`src/rtl/mac_tx.sv`:
```
// mac_tx: Ethernet MAC transmit stage.
// Takes a pre-built frame byte stream (dest MAC, source MAC, type, payload) from the upper-layer
// mux. It adds preamble/SFD in front, appends the CRC-32 FCS, enforces the inter-frame gap and
// drives the GMII TX pins.
//
// Optional feature: define MAC_TX_PAD_EN to zero-pad frames shorter than 60 bytes (before FCS).
//
// Ports:
//   clk, rstn      clock (rising edge), synchronous active-low reset
//   mac_tx_req     level request from the upper-layer mux
//   mac_tx_ack     one-cycle acceptance pulse (high while in ACK)
//   frame_ready    upper layer has the frame ready
//   frame_data     frame byte stream
//   frame_end      one-cycle end marker, END_LAG cycles before the final byte
//   mac_data_req   one-cycle pulse starting the byte stream, DATA_LAT cycles ahead of byte 0
//   mac_send_end   one-cycle pulse once the frame and the IFG are complete
//   gmii_txd       GMII transmit data (registered)
//   gmii_tx_en     GMII transmit enable (registered)
module mac_tx #(
  parameter int unsigned DATA_LAT   = 2,
  parameter int unsigned END_LAG    = 1,
  parameter int unsigned IFG_CYCLES = 12,
  parameter int unsigned MAX_FRAME  = 1514,
  parameter logic [15:0] TIMEOUT    = 16'hffff
) (
  input  logic       clk,
  input  logic       rstn,
  input  logic       mac_tx_req,
  output logic       mac_tx_ack,
  input  logic       frame_ready,
  input  logic [7:0] frame_data,
  input  logic       frame_end,
  output logic       mac_data_req,
  output logic       mac_send_end,
  output logic [7:0] gmii_txd,
  output logic       gmii_tx_en
);

  localparam logic [31:0] CrcPoly = 32'hEDB88320;
  // Pulse index chosen so byte 0 lands on gmii_txd right after the SFD.
  localparam logic [15:0] ReqIdx  = 16'(8 - DATA_LAT);
  localparam logic [15:0] IfgLast = 16'(IFG_CYCLES - 1);
  localparam logic [15:0] TmoLast = TIMEOUT - 16'd1;
  localparam logic [10:0] MaxLast = 11'(MAX_FRAME - 1);
`ifdef MAC_TX_PAD_EN
  localparam logic [10:0] PadLast = 11'd59;
`endif

  typedef enum logic [2:0] {
    StIdle, StAck, StWaitReady, StPreamble, StData, StFcs, StIfg, StEnd
  } state_e;

  state_e      state_q, state_d;
  logic [15:0] tmo_q, tmo_d;
  logic [15:0] step_q, step_d;  // position inside PREAMBLE, FCS or IFG
  logic [10:0] byte_cnt_q, byte_cnt_d;
  logic        end_seen_q, end_seen_d;
  logic [1:0]  lag_q, lag_d;    // remaining END_LAG cycles after frame_end
  logic [31:0] crc_q, crc_d;
  logic [7:0]  txd_d;
  logic        tx_en_d;
  logic        send_end_d;
  logic [7:0]  tx_byte;
  logic [31:0] fcs;
  logic        data_last;
`ifdef MAC_TX_PAD_EN
  logic        pad_q, pad_d;
`endif

  // Reflected CRC-32, one byte per call, LSB first.
  function automatic logic [31:0] crc_step(input logic [31:0] crc, input logic [7:0] b);
    logic [31:0] c;
    c = crc;
    for (int i = 0; i < 8; i++) begin
      c = (c >> 1) ^ ((c[0] ^ b[i]) ? CrcPoly : 32'h0);
    end
    return c;
  endfunction

  assign fcs = ~crc_q;

  // Final frame byte: frame_end with no lag, or the lag has run out.
  assign data_last = (frame_end && !end_seen_q && (END_LAG == 0)) ||
                     (end_seen_q && (lag_q == 2'd1));

  always_comb begin
    state_d      = state_q;
    tmo_d        = '0;
    step_d       = step_q;
    byte_cnt_d   = byte_cnt_q;
    end_seen_d   = end_seen_q;
    lag_d        = lag_q;
    crc_d        = crc_q;
    txd_d        = '0;
    tx_en_d      = 1'b0;
    send_end_d   = 1'b0;
    mac_tx_ack   = 1'b0;
    mac_data_req = 1'b0;
    tx_byte      = frame_data;
`ifdef MAC_TX_PAD_EN
    pad_d        = pad_q;
    if (pad_q) tx_byte = 8'h00;
`endif

    // frame_end may arrive before DATA starts when the frame is short.
    if ((state_q == StPreamble || state_q == StData) && frame_end && !end_seen_q) begin
      end_seen_d = 1'b1;
      lag_d      = 2'(END_LAG);
    end else if (end_seen_q && lag_q != 2'd0) begin
      lag_d = lag_q - 2'd1;
    end

    unique case (state_q)
      StIdle: begin
        if (mac_tx_req) state_d = StAck;
      end
      StAck: begin
        mac_tx_ack = 1'b1;
        crc_d      = '1;
        byte_cnt_d = '0;
        end_seen_d = 1'b0;
        lag_d      = '0;
        step_d     = '0;
`ifdef MAC_TX_PAD_EN
        pad_d      = 1'b0;
`endif
        state_d    = StWaitReady;
      end
      StWaitReady: begin
        if (frame_ready) begin
          state_d = StPreamble;
          step_d  = '0;
        end else if (tmo_q >= TmoLast) begin
          state_d = StIdle;
        end else begin
          tmo_d = tmo_q + 16'd1;
        end
      end
      StPreamble: begin
        tx_en_d      = 1'b1;
        txd_d        = (step_q == 16'd7) ? 8'hD5 : 8'h55;
        mac_data_req = (step_q == ReqIdx);
        if (step_q == 16'd7) begin
          state_d = StData;
          step_d  = '0;
        end else begin
          step_d = step_q + 16'd1;
        end
      end
      StData: begin
        tx_en_d = 1'b1;
        txd_d   = tx_byte;
        crc_d   = crc_step(crc_q, tx_byte);
        if (byte_cnt_q != '1) byte_cnt_d = byte_cnt_q + 11'd1;
        if (byte_cnt_q >= MaxLast) begin
          state_d = StFcs;
          step_d  = '0;
        end
`ifdef MAC_TX_PAD_EN
        else if (pad_q) begin
          if (byte_cnt_q >= PadLast) begin
            state_d = StFcs;
            step_d  = '0;
          end
        end else if (data_last) begin
          if (byte_cnt_q < PadLast) begin
            pad_d = 1'b1;
          end else begin
            state_d = StFcs;
            step_d  = '0;
          end
        end
`else
        else if (data_last) begin
          state_d = StFcs;
          step_d  = '0;
        end
`endif
      end
      StFcs: begin
        tx_en_d = 1'b1;
        txd_d   = fcs[{step_q[1:0], 3'b000} +: 8];
        if (step_q == 16'd3) begin
          state_d = StIfg;
          step_d  = '0;
        end else begin
          step_d = step_q + 16'd1;
        end
      end
      StIfg: begin
        if (step_q >= IfgLast) begin
          state_d = StEnd;
        end else begin
          step_d = step_q + 16'd1;
        end
      end
      StEnd: begin
        send_end_d = 1'b1;
        state_d    = StIdle;
      end
      default: state_d = StIdle;
    endcase
  end

  always_ff @(posedge clk) begin
    if (!rstn) begin
      state_q      <= StIdle;
      tmo_q        <= '0;
      step_q       <= '0;
      byte_cnt_q   <= '0;
      end_seen_q   <= 1'b0;
      lag_q        <= '0;
      crc_q        <= 32'hffffffff;
      gmii_txd     <= '0;
      gmii_tx_en   <= 1'b0;
      mac_send_end <= 1'b0;
`ifdef MAC_TX_PAD_EN
      pad_q        <= 1'b0;
`endif
    end else begin
      state_q      <= state_d;
      tmo_q        <= tmo_d;
      step_q       <= step_d;
      byte_cnt_q   <= byte_cnt_d;
      end_seen_q   <= end_seen_d;
      lag_q        <= lag_d;
      crc_q        <= crc_d;
      gmii_txd     <= txd_d;
      gmii_tx_en   <= tx_en_d;
      mac_send_end <= send_end_d;
`ifdef MAC_TX_PAD_EN
      pad_q        <= pad_d;
`endif
    end
  end

endmodule

```
`config.mk`:
```
export PLATFORM = asap7
export DESIGN_NAME = mac_tx
export DESIGN_NICKNAME = d
export VERILOG_FILES = /design/src/rtl/mac_tx.sv
export SDC_FILE = /design/constraint.sdc
export NUM_CORES = 1
export LEC_CHECK = 0
export ABC_AREA = 1
export BUFFER_PORTS_ARGS = -buffer_cell BUFx4_ASAP7_75t_R
export CORE_UTILIZATION = 60
export CORNER = TC
export DETAILED_ROUTE_END_ITERATION = 8
export GPL_TIMING_DRIVEN = 0
export PLACE_DENSITY = 0.8
export REMOVE_ABC_BUFFERS = 1
export SYNTH_ARGS = -nofsm -noshare
export SYNTH_HDL_FRONTEND = slang
export SYNTH_SLANG_ARGS = --single-unit
export TNS_END_PERCENT = 20
```
`constraint.sdc`:
```
# times in ps, capacitances in fF
create_clock -name clk -period 520 [get_ports clk]
set_input_delay 26 -clock clk [delete_from_list [all_inputs] [get_ports clk]]
set_output_delay 26 -clock clk [all_outputs]
set_load 10 [all_outputs]
```
### Yosys cells after proc, flatten, opt, wreduce, memory -nomap -nowiden

Index checks and enable logic that the tools add are counted.

| storage, ports and cells | value |
|---|---|
| bits in registers | 91 |
| input port bits | 13 |
| output and inout bits | 12 |
| word-level logic and storage cells | 112 |

| operators by class | value |
|---|---|
| $add $sub $neg | 4 |
| $lt $le $gt $ge | 3 |
| equality and inequality tests | 21 |
| shift operators | 1 |
| mux-type cells | 35 |
| bitwise operators | 19 |
| reduce and logical (&&, ||, !) cells | 18 |

Operators by type and width:

| kind | number |
|---|---|
| 32-bit 2-to-1 mux | 8 |
| 31-bit by 32-bit XOR with 32-bit output | 8 |
| 16-bit 2-to-1 mux | 6 |
| 16-bit case mux with 6 select lines | 1 |
| 32-bit case mux with 2 select lines | 1 |
| 16-bit by 1-bit adder with 16-bit output, second input constant | 2 |
| 16-bit by 3-bit equality test with 1-bit output, second input constant | 2 |
| 32-bit NOT | 1 |
| 32-bit by 6-bit variable part select with 8-bit output | 1 |
| 3-bit 2-to-1 mux | 8 |
| 3-bit case mux with 8 select lines | 1 |
| 8-bit case mux with 3 select lines | 1 |
| 11-bit case mux with 2 select lines | 1 |
| 16-bit by 2-bit equality test with 1-bit output, second input constant | 1 |
| 16-bit >= comparator, second input constant | 1 |
| 16-bit by 4-bit >= comparator with 1-bit output, second input constant | 1 |
| 3-bit equality test, second input constant | 4 |
| 11-bit by 1-bit adder with 11-bit output, second input constant | 1 |
| 11-bit >= comparator, second input constant | 1 |
| 11-bit 2-to-1 mux | 1 |
| 11-bit != test, second input constant | 1 |
| 2-bit != test, second input constant | 5 |
| 8-bit 2-to-1 mux | 1 |
| 1-bit XOR | 8 |
| other kinds (21) | 35 |

### Longest topological paths before layout

Gate-level depths: netlist of the first run.

| logic depth | value |
|---|---|
| depth after elaboration | 25 |
| mapped depth | 12 |

### Least setup slack after synthesis of the first run

Ideal clock, no wire load.

| timing path | value |
|---|---|
| kind | register -> register |
| start | register state_q[2] |
| end | register step_q[10] |
| setup time | 21.5 ps |
| arrival | 275.7 ps |
| setup slack | 222.8 ps |
| stages on the path, launching flop included | 11 |
| buffers on the path | 1 |
| period minus slack after synthesis | 297.2 ps |
| cell sequence | DFFHQNx1 INVx2 NOR2x1 AO21x1 INVx1 AND2x2 OAI21x1 NOR2x1 BUFx3 NAND3x1 AOI21x1 |

| on the way | value |
|---|---|
| longest elaborated chain between the ends | 3 |

RTL lines:

| item | RTL line | RTL |
|---|---|---|
| from (decl) | 53 | `state_e state_q, state_d;` |
| from (signal assigned) | 207 | `state_q <= StIdle;` |
| from (signal assigned) | 221 | `state_q <= state_d;` |
| 3-bit by 2-bit equality test with 1-bit output, or another cell as far along | 113 | `unique case (state_q)` |
| 6-bit nonzero test (no line), or another cell as far along | - |  |
| 4-bit AND reduction (no line) | - |  |
| to (signal assigned) | 223 | `step_q <= step_d;` |
| to (decl) | 55 | `logic [15:0] step_q, step_d;` |

Parallel ways exist; a longest one is shown, timed or not.
A chain may end at the register's enable or synchronous reset.

### Final worst setup path of the first run

| timing path | value |
|---|---|
| start | register state_q[0] |
| end | register step_q[14] |

Same word-level chain as after synthesis.

==> metrics.md, run 1 <==
| Metric | Value |
|---|---|
| Global route overflow | 0 |
| Iter 0 DRT Violations | 112 |
| Slew Viols, Final | 0 |
| Post-synthesis cell area | 90.7 sq um |
| Post-synthesis cell type count | 33 |
| Die height | 14.3 microns |
| DR WL/cell | 1.91 microns |
| Clk sink count | 91 |
| Compound-Gate Fraction of Synth Area | 21.2% |
| IO Count | 25 |
| RSZ-0062 raised after global routing | false |
| Yosys reg bits | 91 |
| Antenna cell count | 0 |
| Root buffer cell | BUFx4 |
| Max clock buf depth | 2 |
| TritonCTS clock tree | done |
| Worst vdd ir | 2.26 mV |
| Final worst path period share | 93.7% |
| PnR worst setup slack | 32.5 ps |
| Register share of total power | 34.9% |
| Initial Utilization | 60.9% |
| Std cell rows | 45 |
| Nets@finish | 767 |
| First-pass GRT wire length | 2.62 mm |
| Minimum clock period | 487 ps |
| Crit path DAT | 548 ps |
| Part of the power in combinational logic | 48.6% |
| Clock group share of total power | 16.5% |
| Core Region | 149 sq um |
| Worst-margin pin slew | 211 ps |
| Hold/Removal Path Class | input pin to flip-flop |
| DRC violations left | 0 |
| Design area | 95.6 sq um |
| Total global-route track usage | 9.68% |
| Die Area | 204 sq um |
| Critical path launch point type | flip-flop |
| F_max | 2050 MHz |
| Switching Fraction | 36.1% |
| Clock slew at reported path FFs | 28 ps |
| Cell area power density | 7200 mW/mm^2 |
| Final ANT Viol Nets | 0 |
| Outcome | finished clean |
| Clock Skew | 4.96 ps |
| Cells after synthesis | 741 |
| Largest net degree at the start of global routing | 36 |
| Mean post-synth cell area | 0.122 sq um |
| Share of layout cells above drive strength 1 | 26.8% |
| Dpl ws | -76.0 ps |
| Routed vias/inst | 7.07 |
| Vias in the first global route | 5795 |
| Xor and xnor area share after synthesis | 15.4% |
| Yosys warnings | 1 |
| Lkg Pwr | 82.2 nW |
| Detail Placement HPWL | 1.11 mm |
| Simple-Gate Fraction of Synth Area | 26.4% |
| Critical Path End Type | flip-flop |
| WP data required | 581 ps |
| H-tree Lvls | 3 |
| Max-cap violations | 0 |
| Dpl cell area | 93.7 sq um |
| Clk Latency, worst-skew pair | 66 ps |
| Die width | 14.3 microns |
| Int Power | 0.000439 W |
| Final Hold Fails | 0 |
| Max transition margin | 34.2% |
| Adder-Cell Fraction of Synth Area | 0% |
| Endpoints failing setup | 0 |
| Synth-to-Final Area Change | 5.39% |
| Largest family of logic cells by synthesized area | simple AND/OR/NAND/NOR gates |
| Register area share after synthesis | 29.3% |
| Psw | 0.000249 W |
| IO buf count | 24 |
| Routed wire length | 1.62 mm |
| Initial DRT Pass Iterations | 4 |
| Gp weighted congestion | 0.565 |
| WS Path Type | flip-flop to flip-flop |
| CTS buffer count | 9 |
| Via count | 5989 |
| Crit path max fanout | 23 |
-- layout by cell type (no fill, tap or decap), drive strengths merged, types with 3 or more instances in the layout --
cell type,Yosys,routed
INV,103,105
DFFHQN,91,91
NAND2,81,81
XOR2,80,80
AO21,76,76
NOR2,75,76
BUF,28,41
AOI21,40,40
OA21,29,29
AND3,24,24
AND2,23,23
OAI21,21,21
NAND3,20,20
OR3,17,17
XNOR2,7,7
AO22,4,4
AOI221,4,4
AO221,4,4
OR2,4,4
AND4,3,3
OA211,3,3
-- critical path, cell delays in order, from the launching register on --
cell and delay, ps:
DFFHQNx1 82, NAND2x2 39, NOR2x2 46, INVx3 60
NOR2x1 26, INVx1 16, AOI21x1 23, NOR2x2 68
INVx2 63, NAND2x1 29, AOI21x1 14
-- metal layers --
layer | up-vias | wire, microns | track usage, %
M5 | 0 | 32 | 2.65
M6 | 0 | 0 | 0
M4 | 29 | 105 | 1.49
M1 | 2397 | - | -
M3 | 283 | 832 | 20.6
M7 | - | 0 | 0
M2 | 3280 | 650 | 21.8
-- synth_stat cells, drive strengths merged --
master  instances  share of area [%]
AO21           76                7.3
AOI21          40                5.1
AOI221          4               0.90
OR3            17                1.6
NAND2          81                8.1
AND2           23                2.3
DFFHQN         91                 29
AND5            1               0.13
AO31            1               0.26
NOR2           75                7.3
OR2             4               0.39
BUF            28                2.6
OA21           29                3.3
NOR3            1               0.18
INV           103                5.1
XOR2           80                 14
AO221           4               0.64
OR4             1               0.11
XNOR2           7                1.2
AND3           24                2.3
AND4            3               0.34
NAND3          20                3.7
AO22            4               0.58
OA211           3               0.39
OAI21          21                2.7
-- cell type report --
cell class              instances  area (sq um)
repair buffers                 29          3.06
flip-flops and latches         91          26.5
clock buffers                  12          1.27
multi-input cells             520          57.3
clock inverters                 2         0.146
well taps                      90          2.62
fillers                       773          53.4
inverters                     103          4.62
-- final timing paths --
kind / to / slack (ps) / from / depth (start not counted)
worst max-delay path: step_q[14] / 33 / state_q[0] / 10
worst min-delay path: crc_q[29] / 7 / rstn / 3
worst min register to register: tmo_q[13] / 57 / tmo_q[13] / 1
worst max register to register: step_q[14] / 33 / state_q[0] / 10
-- state kept, by name, summed over array words and instances (netlist names), 2 cells and up --
name / cells
tmo_q: 16
crc_q: 32
gmii_txd: 8
byte_cnt_q: 11
step_q: 16
state_q: 3
lag_q: 2
-- cells by family (layout without fill, tap and decap cells) --
| family | after synthesis | in the layout |
|---|---|---|
| buf+inv | 131 | 146 |
| flops | 91 | 91 |
| xor+xnor | 87 | 87 |
| simple gates | 250 | 251 |
| compound gates | 182 | 182 |
-- metrics by stage --
stage / cells / power, W / utilization [%] / TNS (ps) / hold slack, ps
after floorplan: 713 / 0.000545 / - / 0 / 20.3
after global placement: 827 / 0.000573 / 62.7 / -976 / 57.1
after detailed placement: 828 / 0.000578 / 62.9 / -917 / 58.5
after CTS: 846 / 0.000685 / 64.1 / 0 / 6.83
after global routing: 847 / 0.000706 / 64.2 / 0 / 4.99
final: 847 / 0.000688 / 64.2 / 0 / 7.29
-- power by group through the flow --
stage	registers (W)	logic (W)	clock network, W
floorplan	0.000248	0.000298	0
global placement	0.000249	0.000325	0
CTS	0.000240	0.000331	0.000114
detailed placement	0.000249	0.000329	0
finish	0.000240	0.000334	0.000114
global route	0.000241	0.000346	0.000120
-- timing repair --
| action | 4_1_cts | 5_1_grt |
|---|---|---|
| cloned | 0 | 1 |
| setup buffers | 0 | 0 |
| endpoints found under the hold margin | 7 | 0 |
| hold buffers | 4 | 0 |
| gates resized for setup | 2 | 0 |
| setup endpoints to repair | 16 | 25 |
Note: power is estimated with default switching activity, not from simulation.
==> inputs of run 2 (changes only) <==
--- a/config.mk
+++ b/config.mk
@@ -5,14 +5,14 @@
 export SDC_FILE = /design/constraint.sdc
 export NUM_CORES = 1
 export LEC_CHECK = 0
-export ABC_AREA = 1
 export BUFFER_PORTS_ARGS = -buffer_cell BUFx4_ASAP7_75t_R
 export CORE_UTILIZATION = 60
 export CORNER = TC
 export DETAILED_ROUTE_END_ITERATION = 8
 export GPL_TIMING_DRIVEN = 0
-export PLACE_DENSITY = 0.8
+export PLACE_DENSITY_LB_ADDON = 0.05
 export REMOVE_ABC_BUFFERS = 1
+export SKIP_LAST_GASP = 1
 export SYNTH_ARGS = -nofsm -noshare
 export SYNTH_HDL_FRONTEND = slang
 export SYNTH_SLANG_ARGS = --single-unit
==> run 2 against run 1 <==
Cell area decreased by 16%. Area after synthesis decreased by 18%. Sequential power decreased by 5%. Sequential share of layout area increased by 5.4 points. Wire length decreased by 23%. Global-route usage decreased by 0.57 points. Critical endpoint is now byte_cnt_q[6].
==> metrics.md, run 2 <==
| Metric | Value |
|---|---|
| Outcome | finished clean |
| R2r endpoint | byte_cnt_q[6] |
| Total negative setup slack | 0 ps |
| Die width | 13.2 microns |
| Final ANT Viol Nets | 0 |
| CTS buffer count | 9 |
| Worst vdd ir | 5.06 mV |
| Multi-input logic area | 44.2 sq um |
| Worst-margin pin slew | 256 ps |
| Total global-route track usage | 9.11% |
| IO Count | 25 |
| WS Path Type | flip-flop to flip-flop |
| Largest net degree at the start of global routing | 47 |
| Commonest non-fill, non-tap cell in the layout | DFFHQNx1 |
| Leading area contributor after synthesis | DFFHQNx1 |
| Endpoints failing setup | 0 |
| Mean post-synth cell area | 0.133 sq um |
| Synth-to-Final Area Change | 7.21% |
| H-tree Lvls | 3 |
| Reg2reg path depth | 7 |
| Gp weighted congestion | 0.541 |
| Yosys warnings | 1 |
| First-pass GRT wire length | 2.07 mm |
| Vias in the first global route | 4446 |
| Biggest register | crc_q |
| Routed wire length | 1.26 mm |
| M3 wire length | 637 microns |
| Top post-synthesis cells by count | 91 x DFFHQNx1, 63 x NAND2x1, 56 x XNOR2x2 |
| Max reg flops | 32 |
| Hold Crit Depth | 3 |
| Clk Latency, worst-skew pair | 67 ps |
| Asr flop ratio synth | 0% |
| Post-synthesis cell area | 74.7 sq um |
| Crit path DAT | 541 ps |
| Clock slew at reported path FFs | 27 ps |
| Iter 0 DRT Violations | 113 |
| Synth top area share | 35.5% |
| TritonCTS clock tree | done |
| # hold bufs at CTS | 1 |
| Routed vias/inst | 7.19 |
| Detail Placement HPWL | 856 microns |
| Final worst path period share | 93.6% |
| WHS Endpoint | gmii_txd[1] |
| Critical Path, Cell by Cell | NAND2x1 -> NOR2x1 -> NAND2x1 -> AO21x1 -> NOR3x1 -> XNOR2x2 -> AND2x2 |
| Minimum clock period | 487 ps |
| Die height | 13.2 microns |
| FILL cells | 680 |
| Root buffer cell | BUFx4 |
| Cells after synthesis | 563 |
| Worst path max stage delay | 145 ps |
| DRC violations left | 0 |
| Critical path launch point type | flip-flop |
| R2r startpoint | state_q[0] |
| Hold/Removal Path Class | input pin to flip-flop |
| M4 WL post-DR | 65 microns |
| Overall Power | 0.000524 W |
| Yosys reg bits | 91 |
| M2 WL | 522 microns |
| Cell area power density | 6550 mW/mm^2 |
| Nets@finish | 586 |
| Global route overflow | 0 |
| Critical Path End Type | flip-flop |
| Top cells by area, synth | DFFHQNx1 36%, XNOR2x2 12%, NAND2x1 7.4% |
| Via count | 4748 |
| DR WL/cell | 1.90 microns |
| Most frequent cells in the layout | 91 x DFFHQNx1, 63 x NAND2x1, 56 x XNOR2x2 |
| Max-cap violations | 0 |
| Buf/Inv on CP | 0 |
| WP data required | 575 ps |
| Initial Utilization | 60.6% |
| Largest family of logic cells by synthesized area | simple AND/OR/NAND/NOR gates |
| Xor and xnor area share after synthesis | 17.3% |
| Initial DRT Pass Iterations | 3 |
| Std cell rows | 41 |
| Compound-Gate Fraction of Synth Area | 16.7% |
| Adder-Cell Fraction of Synth Area | 0% |
| Cts repair resizes | 0 |
| Final Hold Fails | 0 |
| # Post-CTS Setup Buffers | 0 |
| Lkg Pwr | 74.8 nW |
| Share of layout cells above drive strength 1 | 35.6% |
| CP max stage cell | DFFHQNx1 |
| Clk sink count | 91 |
| Hold Startpoint | frame_data[1] |
| F_max | 2050 MHz |
| Clock Skew | 4.55 ps |
| Slew Viols, Final | 0 |
| Simple-Gate Fraction of Synth Area | 25.2% |
| Critical Path Most Common Cell | NAND2x1 |
| Core Region | 123 sq um |
| RSZ-0062 raised after global routing | false |
| Synth Flop Type | DFFHQNx1 |
| Storage element area | 26.5 sq um |
| R2R Setup Slk | 33 ps |
| Delay-heaviest family, CP | simple AND/OR/NAND/NOR gates |
| Crit path max fanout | 36 |
| Antenna cell count | 0 |
| Register area share after synthesis | 35.5% |
| Post-synthesis cell type count | 28 |
| Max clock buf depth | 2 |
| IO buf count | 24 |
| Max transition margin | 19.9% |
| Top flop regs | crc_q: 32 flops, step_q: 16 flops, tmo_q: 16 flops |
| Most common cell in the netlist | DFFHQNx1 |
| Die Area | 173 sq um |
run 2: cell types whose count changed after synthesis, sizes merged, moves of 13 or more:
cell   delta
AND3     +14
AO21     -53
AO32     +33
AOI21    -34
INV      -58
NAND2    -18
NAND3    -20
NOR2     -63
OA21     -13
OA211    +15
OR2      +13
XNOR2    +53
XOR2     -60
run 2: final cells by class:
class	count	area share, %
Clock buffer	13	2.64
Timing Repair Buffer	26	3.24
Inverter	45	2.46
Multi-Input combinational cell	400	55.2
Clock inverter	3	0.310
Sequential cell	91	33.2
Tap cell	82	2.99
run 2: how the worst max path moves through the flow:
stage / start / end / slack [ps] / depth (start not counted)
3_3_place_gp: state_q[0] / byte_cnt_q[6] / 37 / 7
2_1_floorplan: step_q[0] / step_q[15] / 100 / 7
3_5_place_dp: state_q[0] / byte_cnt_q[6] / 38 / 7
6_report: state_q[0] / byte_cnt_q[6] / 33 / 7
4_1_cts: state_q[0] / byte_cnt_q[6] / 36 / 7
5_1_grt: state_q[0] / byte_cnt_q[6] / 11 / 7
run 2: kinds of logic (layout without fill, tap and decap cells):
| group | after synthesis | in the layout |
|---|---|---|
| AOI/OAI and AO/OA | 112 | 112 |
| DFF | 91 | 91 |
| xor gates and xnor gates | 80 | 80 |
| buffers and inverters | 72 | 87 |
| and+or+nand+nor | 208 | 208 |
run 2: report_power, final:
group          total, W  leakage (nW)  switching [W]  internal, W
registers      0.000227          19.7      0.0000138     0.000214
logic          0.000139          51.9      0.0000731    0.0000661
clock network  0.000158          3.23      0.0000741    0.0000837
total          0.000524          74.8       0.000161     0.000363
run 2: layer usage:
| metal | global-route usage [%] | vias up | share of wire (%) |
|---|---|---|---|
| M1 | - | 1946 | - |
| M2 | 21.3 | 2613 | 42 |
| M3 | 18.3 | 160 | 51 |
| M4 | 1.68 | 29 | 5.2 |
| M5 | 3.04 | 0 | 2.5 |
| M6 | 0 | 0 | 0 |
| M7 | 0 | - | 0 |
run 2: worst min-delay path: stages:
cell,delay [ps]
BUFx4,23
AO32x1,19
AND2x2,18
run 2: per-stage QoR:
step           cell area, sq um  setup slack, ps  std cells  util (%)  hold WS [ps]
3_3_place_gp               77.5             37.4        642      63.0          56.4
5_1_grt                    80.0             10.6        660      65.0         0.106
2_1_floorplan              72.7              100        536         -          22.1
6_report                   80.0             33.2        660      65.0          3.23
4_1_cts                    80.0             36.2        659      64.9          1.25
3_5_place_dp               77.5             38.0        642      63.0          57.6
